## src/rtl/medidor_dpwm.sv

```systemverilog
// PWM receive-side meter: high time, period and 4-bit duty code.
// Single clock, synchronous active-high reset.
module medidor_dpwm #(
   parameter int CNT_W = 20
) (
   input  logic             CLK_100MHz,
   input  logic             reset,
   input  logic             pwm_in,
   output logic [CNT_W-1:0] alto,
   output logic [CNT_W-1:0] periodo,
   output logic [3:0]       cuenta_CT,
   output logic             medida_lista,
   output logic             medida_valida,
   output logic             sin_senal
);

   typedef enum logic [1:0] {
      ESPERA,
      ALTO,
      BAJO
   } estado_t;

   localparam logic [CNT_W-1:0] CNT_MAX = '1;
   localparam logic [CNT_W-1:0] CNT_UNO = CNT_W'(1);
   localparam logic [CNT_W-1:0] P_MIN   = CNT_W'(5);

   logic [2:0]       sinc_q;
   logic             sube_q;
   logic             baja_q;
   estado_t          estado_q;
   logic [CNT_W-1:0] cnt_q;
   logic [CNT_W-1:0] h_q;
   logic [CNT_W-1:0] div_h_q;
   logic [CNT_W-1:0] div_p_q;
   logic [CNT_W:0]   rem_q;
   logic [3:0]       coc_q;
   logic [1:0]       it_q;
   logic             busy_q;
   logic [CNT_W-1:0] alto_q;
   logic [CNT_W-1:0] periodo_q;
   logic [3:0]       ct_q;
   logic             lista_q;
   logic             valida_q;
   logic             sin_q;

   logic [CNT_W-1:0] cnt_d;
   logic [CNT_W:0]   rem_sh;
   logic [CNT_W:0]   rem_d;
   logic             q_bit;
   logic [3:0]       coc_d;
   logic             div_libre;

   // Metastability guard only; left unreset so a level already high
   // at reset release does not look like a fresh rising edge.
   always_ff @(posedge CLK_100MHz) begin
      sinc_q <= {sinc_q[1:0], pwm_in};
   end

   always_ff @(posedge CLK_100MHz) begin
      if (reset) begin
         sube_q <= 1'b0;
         baja_q <= 1'b0;
      end else begin
         sube_q <= sinc_q[1] & ~sinc_q[2];
         baja_q <= ~sinc_q[1] & sinc_q[2];
      end
   end

   always_comb begin
      cnt_d  = (cnt_q == CNT_MAX) ? cnt_q : cnt_q + CNT_UNO;
      rem_sh = rem_q << 1;
      q_bit  = rem_sh >= {1'b0, div_p_q};
      rem_d  = q_bit ? rem_sh - {1'b0, div_p_q} : rem_sh;
      coc_d  = {coc_q[2:0], q_bit};
      // The output cycle still counts as busy: it sets the 6-cycle floor.
      div_libre = ~busy_q & ~lista_q;
   end

   always_ff @(posedge CLK_100MHz) begin
      if (reset) begin
         estado_q  <= ESPERA;
         cnt_q     <= '0;
         h_q       <= '0;
         div_h_q   <= '0;
         div_p_q   <= '0;
         rem_q     <= '0;
         coc_q     <= '0;
         it_q      <= '0;
         busy_q    <= 1'b0;
         alto_q    <= '0;
         periodo_q <= '0;
         ct_q      <= '0;
         lista_q   <= 1'b0;
         valida_q  <= 1'b0;
         sin_q     <= 1'b1;
      end else begin
         lista_q <= 1'b0;
         if (busy_q) begin
            rem_q <= rem_d;
            coc_q <= coc_d;
            it_q  <= it_q + 2'd1;
            if (it_q == 2'd3) begin
               busy_q    <= 1'b0;
               alto_q    <= div_h_q;
               periodo_q <= div_p_q;
               ct_q      <= coc_d;
               lista_q   <= 1'b1;
               valida_q  <= 1'b1;
               sin_q     <= 1'b0;
            end
         end
         unique case (estado_q)
            ESPERA: begin
               if (sube_q) begin
                  estado_q <= ALTO;
                  cnt_q    <= CNT_UNO;
               end
            end
            ALTO: begin
               if (baja_q) begin
                  h_q      <= cnt_q;
                  cnt_q    <= cnt_d;
                  estado_q <= BAJO;
               end else if (cnt_q == CNT_MAX) begin
                  estado_q <= ESPERA;
                  sin_q    <= 1'b1;
                  valida_q <= 1'b0;
                  ct_q     <= 4'd15;
               end else begin
                  cnt_q <= cnt_d;
               end
            end
            BAJO: begin
               if (sube_q) begin
                  if (div_libre && cnt_q > P_MIN) begin
                     div_h_q <= h_q;
                     div_p_q <= cnt_q;
                     rem_q   <= {1'b0, h_q};
                     coc_q   <= '0;
                     it_q    <= '0;
                     busy_q  <= 1'b1;
                  end
                  cnt_q    <= CNT_UNO;
                  estado_q <= ALTO;
               end else if (cnt_q == CNT_MAX) begin
                  estado_q <= ESPERA;
                  sin_q    <= 1'b1;
                  valida_q <= 1'b0;
                  ct_q     <= 4'd0;
               end else begin
                  cnt_q <= cnt_d;
               end
            end
            default: estado_q <= ESPERA;
         endcase
      end
   end

   assign alto          = alto_q;
   assign periodo       = periodo_q;
   assign cuenta_CT     = ct_q;
   assign medida_lista  = lista_q;
   assign medida_valida = valida_q;
   assign sin_senal     = sin_q;

endmodule

```

## config.mk

```make
export PLATFORM = ihp-sg13g2
export DESIGN_NAME = medidor_dpwm
export DESIGN_NICKNAME = d
export VERILOG_FILES = /design/src/rtl/medidor_dpwm.sv
export SDC_FILE = /design/constraint.sdc
export NUM_CORES = 1
export LEC_CHECK = 0
export BUFFER_PORTS_ARGS = -buffer_cell sg13g2_buf_2
export CAP_MARGIN = 10
export CORE_UTILIZATION = 50
export DETAILED_ROUTE_END_ITERATION = 8
export HOLD_SLACK_MARGIN = 0.06
export PLACE_DENSITY = 0.71
export SYNTH_ARGS = -nofsm -noshare
export SYNTH_HDL_FRONTEND = slang
export SYNTH_SLANG_ARGS = --single-unit
```

## constraint.sdc

```tcl
create_clock -name CLK_100MHz -period 2.3 [get_ports CLK_100MHz]
set_input_delay 0.345 -clock CLK_100MHz [delete_from_list [all_inputs] [get_ports CLK_100MHz]]
set_output_delay 0.345 -clock CLK_100MHz [all_outputs]
set_load 0.01 [all_outputs]
```

==> out/metrics.cfg, run 1 <==
[status]
outcome=complete, but fails checks
violations=max-fanout violations

[final_layout]
area_delta_synth_final_pct=17.5
instances_no_fill=1297
drive_above_1_share=0.0941
insertedDiodeCount=0
finalInstanceArea_um2=18900
nNetsFinal=1302
fin_util=0.594

[clock_tree]
cts_root_buf=buf_8
htree_levels=5
path_clk_slew_ns=0.03
clock_path_buffers=3
clock-sinks=160
cts_tree=done
cts_resized=0
cts_buffers=49
clock_latency_ns=0.38

[floorplan]
core_region_area_um2=31700
die-width_um=214
die_y_um=214
rows=47
n_tap_cell=0
die-area_um2=45900
io_pins=50
start_util=0.506

[worst_setup_path]
worstSetupStartpointType=flop
crit_type=reg2reg
crit_path_end_kind=flop
required_ns=2.54
crit_fanout=8
cp.arrival_ns=2.36

[placed_design]
post-place-ws_ns=0.220
gp_congestion=0.462
numPortBuffers=49
dpl_cell_area_um2=17300
hpwl_mm=23.2
placed_cells=1247

[timing]
hold_viol=0
finalCritPeriodShare=0.920
finalSetupViolations=0
worst_clock_skew_ns=0.0111
timing.fmax_mhz=473
min_period_ns=2.12
hold_slack_ns=0.160
worstMarginPinSlew_ns=0.404
maxSlewHeadroom=0.839
fin_ws_ns=0.184
slew_viol_final=0
grt_setup_unrepaired=no
tns_ns=0
drv_fanout=1

[hold_path]
min-delay-path-class=in2reg

[drt]
drt_iter0_markers=413
ant_nets=0
vias_per_cell=5.80
drtPass1Iterations=4
drc=0
wl_mm=30.4
vias=7529
wl_per_cell_um=23.4

[power]
power_mw=6.88
net-switching-power_mw=1.02
power_frac_clock=0.436
vdd_drop_max_v=0.00776
p_int_mw=5.86
pwr-share-comb=0.015
p_leak_nw=883
pwr-share-seq=0.549
cellPowerDensity_nw_per_um2=365
sw_frac_of_total=0.149

[logic_synthesis]
synth_warnings=1
synth_area_um2=16000
ys_seq_area_frac=0.489
yosysUniqueCellTypes=36
syn_avg_cell_area_um2=15.3
ys.flop_type=dfrbpq_1
synth_cells=1048
ys_seq_elements=160

[global_routing]
first_global_vias=7601
antenna_found_initial=0
grt_max_degree=17
grt_pass1_wl_mm=48.7
gr-total-overflow=0
grt.total_usage=0.0906

[flow_run]
cap_viol_max_count=0

## critical path, stage by stage, from the launching register on
cell,delay [ns]
dfrbpq_1,0.26
and3_1,0.22
nand4_1,0.29
nor4_2,0.27
and3_1,0.19
and2_1,0.11
and2_1,0.16
buf_2,0.16
buf_2,0.15
o21ai_1,0.09
a21oi_1,0.08
## worst paths after layout
kind / from / to / slack (ns) / cells past startpoint
setup / recovery: cnt_q[2] / cnt_q[8] / 0.18 / 10
hold / removal: reset / periodo[0] / 0.16 / 2
setup reg to reg: cnt_q[2] / cnt_q[8] / 0.18 / 10
hold reg to reg: sinc_q[0] / sinc_q[1] / 0.19 / 0
## state kept, by name, summed over array words and instances (netlist names), 2 cells and up
name,count
alto,20
cnt_q,20
div_h_q,20
div_p_q,20
h_q,20
periodo,20
rem_q,20
cuenta_CT,4
coc_q,3
sinc_q,3
estado_q,2
it_q,2
## cell usage after synthesis, types with 14 or more instances
| cell | instances | area share |
|---|---|---|
| a21oi_1 | 149 | 0.084 |
| a22oi_1 | 26 | 0.018 |
| and2_1 | 14 | 0.0079 |
| buf_1 | 69 | 0.031 |
| buf_2 | 20 | 0.011 |
| dfrbpq_1 | 160 | 0.49 |
| inv_1 | 22 | 0.0075 |
| nand2_1 | 228 | 0.10 |
| nand2b_1 | 28 | 0.016 |
| nand3_1 | 23 | 0.013 |
| nor2_1 | 40 | 0.018 |
| nor2b_1 | 27 | 0.015 |
| nor3_1 | 19 | 0.011 |
| o21ai_1 | 67 | 0.038 |
| or2_1 | 18 | 0.010 |
| xnor2_1 | 26 | 0.024 |
## cells in the final DEF (no fill, tap or decap), types with 2 or more instances in the layout
cell type and instances:
nand2_1 228, a21oi_2 2, nand2b_1 28, a221oi_1 8
nor2b_1 27, a21oi_1 149, buf_1 97, o21ai_1 67
or2_1 18, nor4_1 8, nand3_1 23, tiehi 160
a21o_1 11, mux2_1 7, nor2_1 40, and3_1 8
buf_8 35, nor3_1 19, and4_1 4, and2_1 14
inv_1 22, a22oi_1 26, nand4_1 4, or4_1 2
nor4_2 2, xnor2_1 26, or3_1 3, buf_16 16
buf_2 52, nor3_2 12, nand3b_1 4, xor2_1 11
dfrbpq_1 160
## area by class of cell
cell class / count / area (µm²)
tie: 160 / 1160
clock buffer: 49 / 1500
sequential: 160 / 7840
fill: 1760 / 12900
inverter: 22 / 120
timing repair buffer: 152 / 1240
multi-input combinational: 754 / 7000
## layer usage
layer	global-route usage	up-vias	routed length (µm)
Metal5	0	-	4
Metal4	0.00174	2	995
Metal3	0.146	183	13700
Metal2	0.222	3376	15700
Metal1	-	3968	-
## power groups by stage
stage	clock network, mW	logic [mW]	registers (mW)
after floorplan	0	0.0797	3.81
after global placement	0	0.0990	3.81
after detailed placement	0	0.0993	3.81
after CTS	3.02	0.101	3.78
after global routing	3.15	0.120	3.78
final	3.00	0.105	3.78
## kinds of logic (layout without fill, tap and decap cells)
family	count (synthesis)	in the layout	synth area share
compound gates	264	264	0.158
other cells	1	160	0.000452
simple gates	446	446	0.236
mux	7	7	0.00792
xor+xnor	37	37	0.0335
buf+inv	133	223	0.0750
flops	160	160	0.489
## timing repair
| item | CTS | global route |
|---|---|---|
| setup buffers | 0 | 0 |
| hold endpoints to repair | 1 | 0 |
| hold buffers | 1 | 0 |
Note: power is estimated with default switching activity, not from simulation.
==> run 2, diff against run 1 <==
ABC_AREA = 1   (was not set)
PLACE_DENSITY = 0.72   (was 0.71)
==> run 2 against run 1 <==
Against the previous run:
- the flow still finishes with violations (max-fanout violations)
- cell count shrank 3.9%
- largest cell class unchanged
- worst setup slack worse by 0.16 ns
- critical path depth grew 15
- total power shrank 0.17%
- register-to-register slack lost 0.16 ns
==> out/metrics.cfg, run 2 <==
[floorplan]
n_tap_cell=0  ; unchanged
die-width_um=205  ; -4.4%
io_pins=50  ; unchanged
rows=44  ; -6.4%
die_y_um=205  ; -4.4%
start_util=0.512  ; +0.00575
die-area_um2=41900  ; -8.5%
core_region_area_um2=28200  ; -11%

[status]
outcome=complete, but fails checks
violations=max-fanout violations

[drt]
drc=0  ; unchanged
wl_per_cell_um=22.6  ; -3.5%
wl_metal4_mm=1.10  ; +11%
wl_mm=28.2  ; -7.3%
drt_iter0_markers=349  ; -15%
ant_nets=0  ; unchanged
drt-metal2-wl_mm=14.7  ; -6.7%
vias_per_cell=5.48  ; -5.6%
vias=6829  ; -9.3%
drtPass1Iterations=5  ; +1
dr_wl_metal3_mm=12.4  ; -9.4%

[clock_tree]
clock_path_buffers=3  ; unchanged
clock-sinks=160  ; unchanged
path_clk_slew_ns=0.02  ; about the same
cts_tree=done
htree_levels=5  ; unchanged
cts_buffers=49  ; unchanged
clock_latency_ns=0.37  ; about the same
cts_root_buf=buf_8

[placed_design]
dpl_cell_area_um2=16200  ; -6.4%
post-place-ws_ns=0.0158  ; -0.204 ns
hpwl_mm=21.2  ; -8.6%
gp_congestion=0.473  ; +2.3%
numPortBuffers=49  ; unchanged

[worst_setup_path]
worstSetupStartpointType=flop
cp.arrival_ns=2.50  ; +0.14 ns
crit_path_start=cnt_q[1]
crit_fanout=8  ; unchanged
reg2reg_from=cnt_q[1]
crit_type=reg2reg
crit_path_end_kind=flop
required_ns=2.53  ; about the same

[final_layout]
fill_cells=1448  ; -18%
final_cell_mix=tiehi (160), dfrbpq_1 (158), a21oi_1 (144), o21ai_1 (127), buf_1 (107)
nNetsFinal=1251  ; -3.9%
drive_above_1_share=0.130  ; +0.0360
layout_commonest_cell=tiehi
finalInstanceArea_um2=18100  ; -3.9%
insertedDiodeCount=0  ; unchanged
area_delta_synth_final_pct=25.8

[logic_synthesis]
synth_cells=923  ; -12%
ys.flop_type=dfrbpq_1
syn_avg_cell_area_um2=15.6  ; +2.0%
ys_seq_elements=160  ; unchanged
yosysMostFrequentCell=dfrbpq_1
yosys.area.top_type=dfrbpq_1
synth_warnings=1  ; unchanged
yosysUniqueCellTypes=28  ; -22%
synth_top_area_frac=0.544  ; +0.0552
ys_seq_area_frac=0.544  ; +0.0552
synth_area_um2=14400  ; -10%
synth_area_leaders=dfrbpq_1 (54%), a21oi_1 (9.1%), o21ai_1 (8.0%), nand2_1 (4.5%), nand3_1 (4.1%)
ys_top_cells_by_count=dfrbpq_1 (160), a21oi_1 (145), o21ai_1 (127)

[global_routing]
grt_pass1_wl_mm=43.8  ; -10%
first_global_vias=6781  ; -11%
grt.total_usage=0.0903  ; -0.000309
gr-total-overflow=0  ; unchanged
grt_max_degree=17  ; unchanged
antenna_found_initial=0  ; unchanged

[timing]
finalCritPeriodShare=0.989  ; +0.0691
slew_viol_final=0  ; unchanged
drv_fanout=1  ; unchanged
worstMarginPinSlew_ns=0.416  ; +0.0121 ns
fin_ws_ns=0.0252  ; -0.159 ns
tns_ns=0  ; unchanged
worst_clock_skew_ns=0.00591  ; -0.00515 ns
hold_viol=0  ; unchanged
maxSlewHeadroom=0.834  ; -0.00484
min_period_ns=2.27  ; +0.159 ns
timing.fmax_mhz=440  ; -7.0%
finalSetupViolations=0  ; unchanged
grt_setup_unrepaired=yes

[power]
cellPowerDensity_nw_per_um2=379  ; +3.9%
vdd_drop_max_v=0.0206  ; +170%
power_mw=6.87  ; -0.17%
p_leak_nw=728  ; -18%

[hold_path]
min_from=sinc_q[0]
min-delay-path-class=reg2reg

[flow_run]
cap_viol_max_count=0  ; unchanged

run 2: cell types whose count changed after synthesis, sizes merged, moves of 8 or more:
cell	change
buf	-53
and2	-14
nor3	-22
a21o	-11
nand3	+42
xnor2	+8
nor2b	-22
nor2	+22
o21ai	+60
inv	+92
or2	-18
nand2	-129
nand2b	-19
run 2: cell families after synthesis:
family          synth area share
other cells             0.000503
simple gates               0.149
buf+inv                   0.0797
compound gates             0.189
flops                      0.544
xor+xnor                  0.0383
run 2: timing repair:
action                                 4_1_cts  5_1_grt
hold buffers                                 1        0
gates resized for setup                      0       32
setup buffers                                0       29
setup endpoints to repair                    0       42
endpoints found under the hold margin        1        0
run 2: area by class of cell:
class | instances | area (µm²) | area share
multi-input cells | 590 | 5480 | 0.302
inverters | 114 | 650 | 0.0358
tie cells | 160 | 1160 | 0.0641
repair buffers | 173 | 1490 | 0.0822
clock buffers | 49 | 1500 | 0.0830
flip-flops and latches | 160 | 7840 | 0.433
run 2: path summary, 6_finish.rpt:
kind                    end  slack (ns)  cells after the start
hold / removal    sinc_q[1]        0.19                      0
hold reg to reg   sinc_q[1]        0.19                      0
setup / recovery  cnt_q[12]        0.03                     25
setup reg to reg  cnt_q[12]        0.03                     25
run 2: per-stage QoR:
step / utilization / cells / hold WS, ns
finish: 0.643 / 1246 / 0.193
floorplan: - / 1082 / 0.184
global route: 0.643 / 1246 / 0.199
CTS: 0.630 / 1217 / 0.196
global placement: 0.575 / 1165 / 0.185
detailed placement: 0.576 / 1167 / 0.188
run 2: report_power, final:
part           switching (mW)  total [mW]  internal (mW)
Sequential            0.00537        3.78           3.78
Clock                   0.918        2.98           2.06
Combinational          0.0877       0.106         0.0182
run 2: per-layer routing:
metal / share of wire / track usage
Metal3: 0.44 / 0.144
Metal4: 0.039 / 0.00297
Metal5: 0.00064 / 0
Metal2: 0.52 / 0.223
run 2: critical path: stages (launching register included):
cell,delay (ns)
dfrbpq_1,0.18
nand2_2,0.07
nor3_2,0.13
nand2_2,0.08
nor2_2,0.08
inv_2,0.04
nor2_2,0.07
inv_2,0.04
nor3_2,0.12
nand2_2,0.08
nor2_2,0.08
inv_2,0.03
nor2_2,0.06
inv_2,0.04
nor3_2,0.12
nand2_2,0.08
nor2_2,0.08
nand2_2,0.06
nor2_2,0.09
nand2_2,0.07
nor2_2,0.09
buf_8,0.10
buf_1,0.08
buf_8,0.09
o21ai_1,0.07
a21oi_1,0.10
==> run 3, diff against run 2 <==
CORE_ASPECT_RATIO = 1.5   (was not set)
==> run 3 against run 2 <==
Against the previous run:
- the run still ends with max-fanout violations unresolved
- non-clock buffer count up 2
- clock power about the same
- global-route usage down 0.14 points
- register-to-register slack better by 0.13 ns
- sequential share of layout area is 0.14 points higher
- hold slack worse by 0.024 ns
- sequential power hardly changed
- count of clock-buffer cells in the layout unchanged
- wire length fell by 2.6%
- cell count increased by 0.16%
- critical path type unchanged
- largest cell class unchanged
==> out/metrics.cfg, run 3 (synthesized netlist as in run 2, its figures left out) <==
[status]
outcome=complete, but fails checks
violations=max-fanout violations

[drt]
vias=6921  ; +1.3%
drtPass1Iterations=4  ; -1
wl_per_cell_um=22.0  ; -2.8%
drc=0  ; unchanged
wl_mm=27.4  ; -2.6%
vias_per_cell=5.55  ; +1.2%
drt_iter0_markers=408  ; +17%
ant_nets=0  ; unchanged

[worst_setup_path]
slowest_stage=dfrbpq_2
ff2ff_path_depth=25  ; unchanged
cp.arrival_ns=2.39  ; -0.11 ns
crit_path_end_kind=flop
crit_type=reg2reg
max_stage_delay_ns=0.19  ; about the same
required_ns=2.55  ; +0.02 ns
crit_fanout=5  ; -3
critPathMostFrequentCell=nor2_2
worstSetupStartpointType=flop

[clock_tree]
cts_root_buf=buf_8
path_clk_slew_ns=0.03  ; about the same
htree_levels=5  ; unchanged
cts_buffers=49  ; unchanged
clock_latency_ns=0.37  ; about the same
clock-sinks=160  ; unchanged
clock_path_buffers=3  ; unchanged
cts_tree=done

[timing]
slew_viol_final=0  ; unchanged
drv_fanout=1  ; unchanged
fin_ws_ns=0.154  ; +0.129 ns
finalCritPeriodShare=0.933  ; -0.0562
finalSetupViolations=0  ; unchanged
timing.fmax_mhz=466  ; +6.0%
grt_setup_unrepaired=yes
worstMarginPinSlew_ns=0.396  ; -0.0198 ns
hold_viol=0  ; unchanged
hold_slack_ns=0.169  ; -0.0241 ns
maxSlewHeadroom=0.842  ; +0.00789
worst_clock_skew_ns=0.00651  ; +0.000602 ns
min_period_ns=2.15  ; -0.129 ns

[final_layout]
nNetsFinal=1253  ; +0.16%
layout_commonest_cell=tiehi
finalInstanceArea_um2=18100  ; -0.28%
area_delta_synth_final_pct=25.4
final_cell_mix=tiehi (160), dfrbpq_1 (156), a21oi_1 (143), o21ai_1 (127), buf_1 (113)
insertedDiodeCount=0  ; unchanged
drive_above_1_share=0.127  ; -0.00261

[floorplan]
die-area_um2=42200  ; +0.59%
die_y_um=243  ; +19%
rows=54  ; +23%
n_tap_cell=0  ; unchanged
core_region_area_um2=28200  ; +0.13%
io_pins=50  ; unchanged
die-width_um=174  ; -15%
start_util=0.511  ; -0.000658

[placed_design]
dpl_cell_area_um2=16200  ; -0.20%
hpwl_mm=20.1  ; -5.4%
numPortBuffers=49  ; unchanged
gp_congestion=0.497  ; +5.2%
post-place-ws_ns=-0.0458  ; -0.0616 ns

[global_routing]
grt.total_usage=0.0889  ; -0.00137
gr-total-overflow=0  ; unchanged
antenna_found_initial=0  ; unchanged
first_global_vias=6657  ; -1.8%
grt_max_degree=17  ; unchanged
grt_pass1_wl_mm=43.6  ; -0.35%

[power]
p_leak_nw=734  ; +0.76%
cellPowerDensity_nw_per_um2=381  ; +0.56%
vdd_drop_max_v=0.00549  ; -73%

[hold_path]
hold_depth=2  ; +2
min-delay-path-class=in2reg

[flow_run]
cap_viol_max_count=0  ; unchanged

run 3: cell types whose count changed in the layout (fill, tap and decap cells not counted), sizes merged:
cell,previous run,this run
buf,221,223
run 3: metrics by stage:
step | total power [mW] | utilization | TNS (ns) | cells
2_1_floorplan | 3.88 | - | 0 | 1082
3_3_place_gp | 3.91 | 0.574 | -0.0217 | 1160
3_5_place_dp | 3.91 | 0.574 | -0.153 | 1160
4_1_cts | 6.90 | 0.636 | 0 | 1239
5_1_grt | 7.04 | 0.641 | -0.246 | 1248
6_report | 6.89 | 0.641 | 0 | 1248
run 3: cell type report:
class                           count  area, µm²
Timing Repair Buffer              175       1440
Tie cell                          160       1160
Fill cell                        1445      10100
Sequential cell                   160       7850
Inverter                          114        650
Clock buffer                       49       1500
Multi-Input combinational cell    590       5470
run 3: final timing paths:
| kind | from | to | slack, ns |
|---|---|---|---|
| min | reset | cnt_q[18] | 0.17 |
| max | cnt_q[1] | medida_valida | 0.15 |
| min reg2reg | sinc_q[0] | sinc_q[1] | 0.19 |
| max reg2reg | cnt_q[1] | medida_valida | 0.15 |
run 3: routing by layer:
layer   track usage  wire [µm]
Metal4     0.000108       1080
Metal3        0.120      10800
Metal2        0.253      15600
Metal5            0         23
run 3: repair_timing:
action,4_1_cts,5_1_grt
endpoints found under the setup margin,19,45
pin swaps,11,17
hold buffers,1,0
setup buffers,29,15
gates resized for setup,2,22
gates cloned,0,0
endpoints found under the hold margin,1,0
run 3: power by group:
part	switching [mW]	total, mW	internal, mW
Sequential	0.00536	3.78	3.78
Combinational	0.0868	0.105	0.0183
Clock	0.938	3.00	2.06
run 3: critical path: cells and delay by family (launching register included):
| kind | cells | cell delay (ns) |
|---|---|---|
| AND/OR/NAND/NOR | 18 | 1.44 |
| buffers and inverters | 7 | 0.40 |
| flip-flops | 1 | 0.19 |
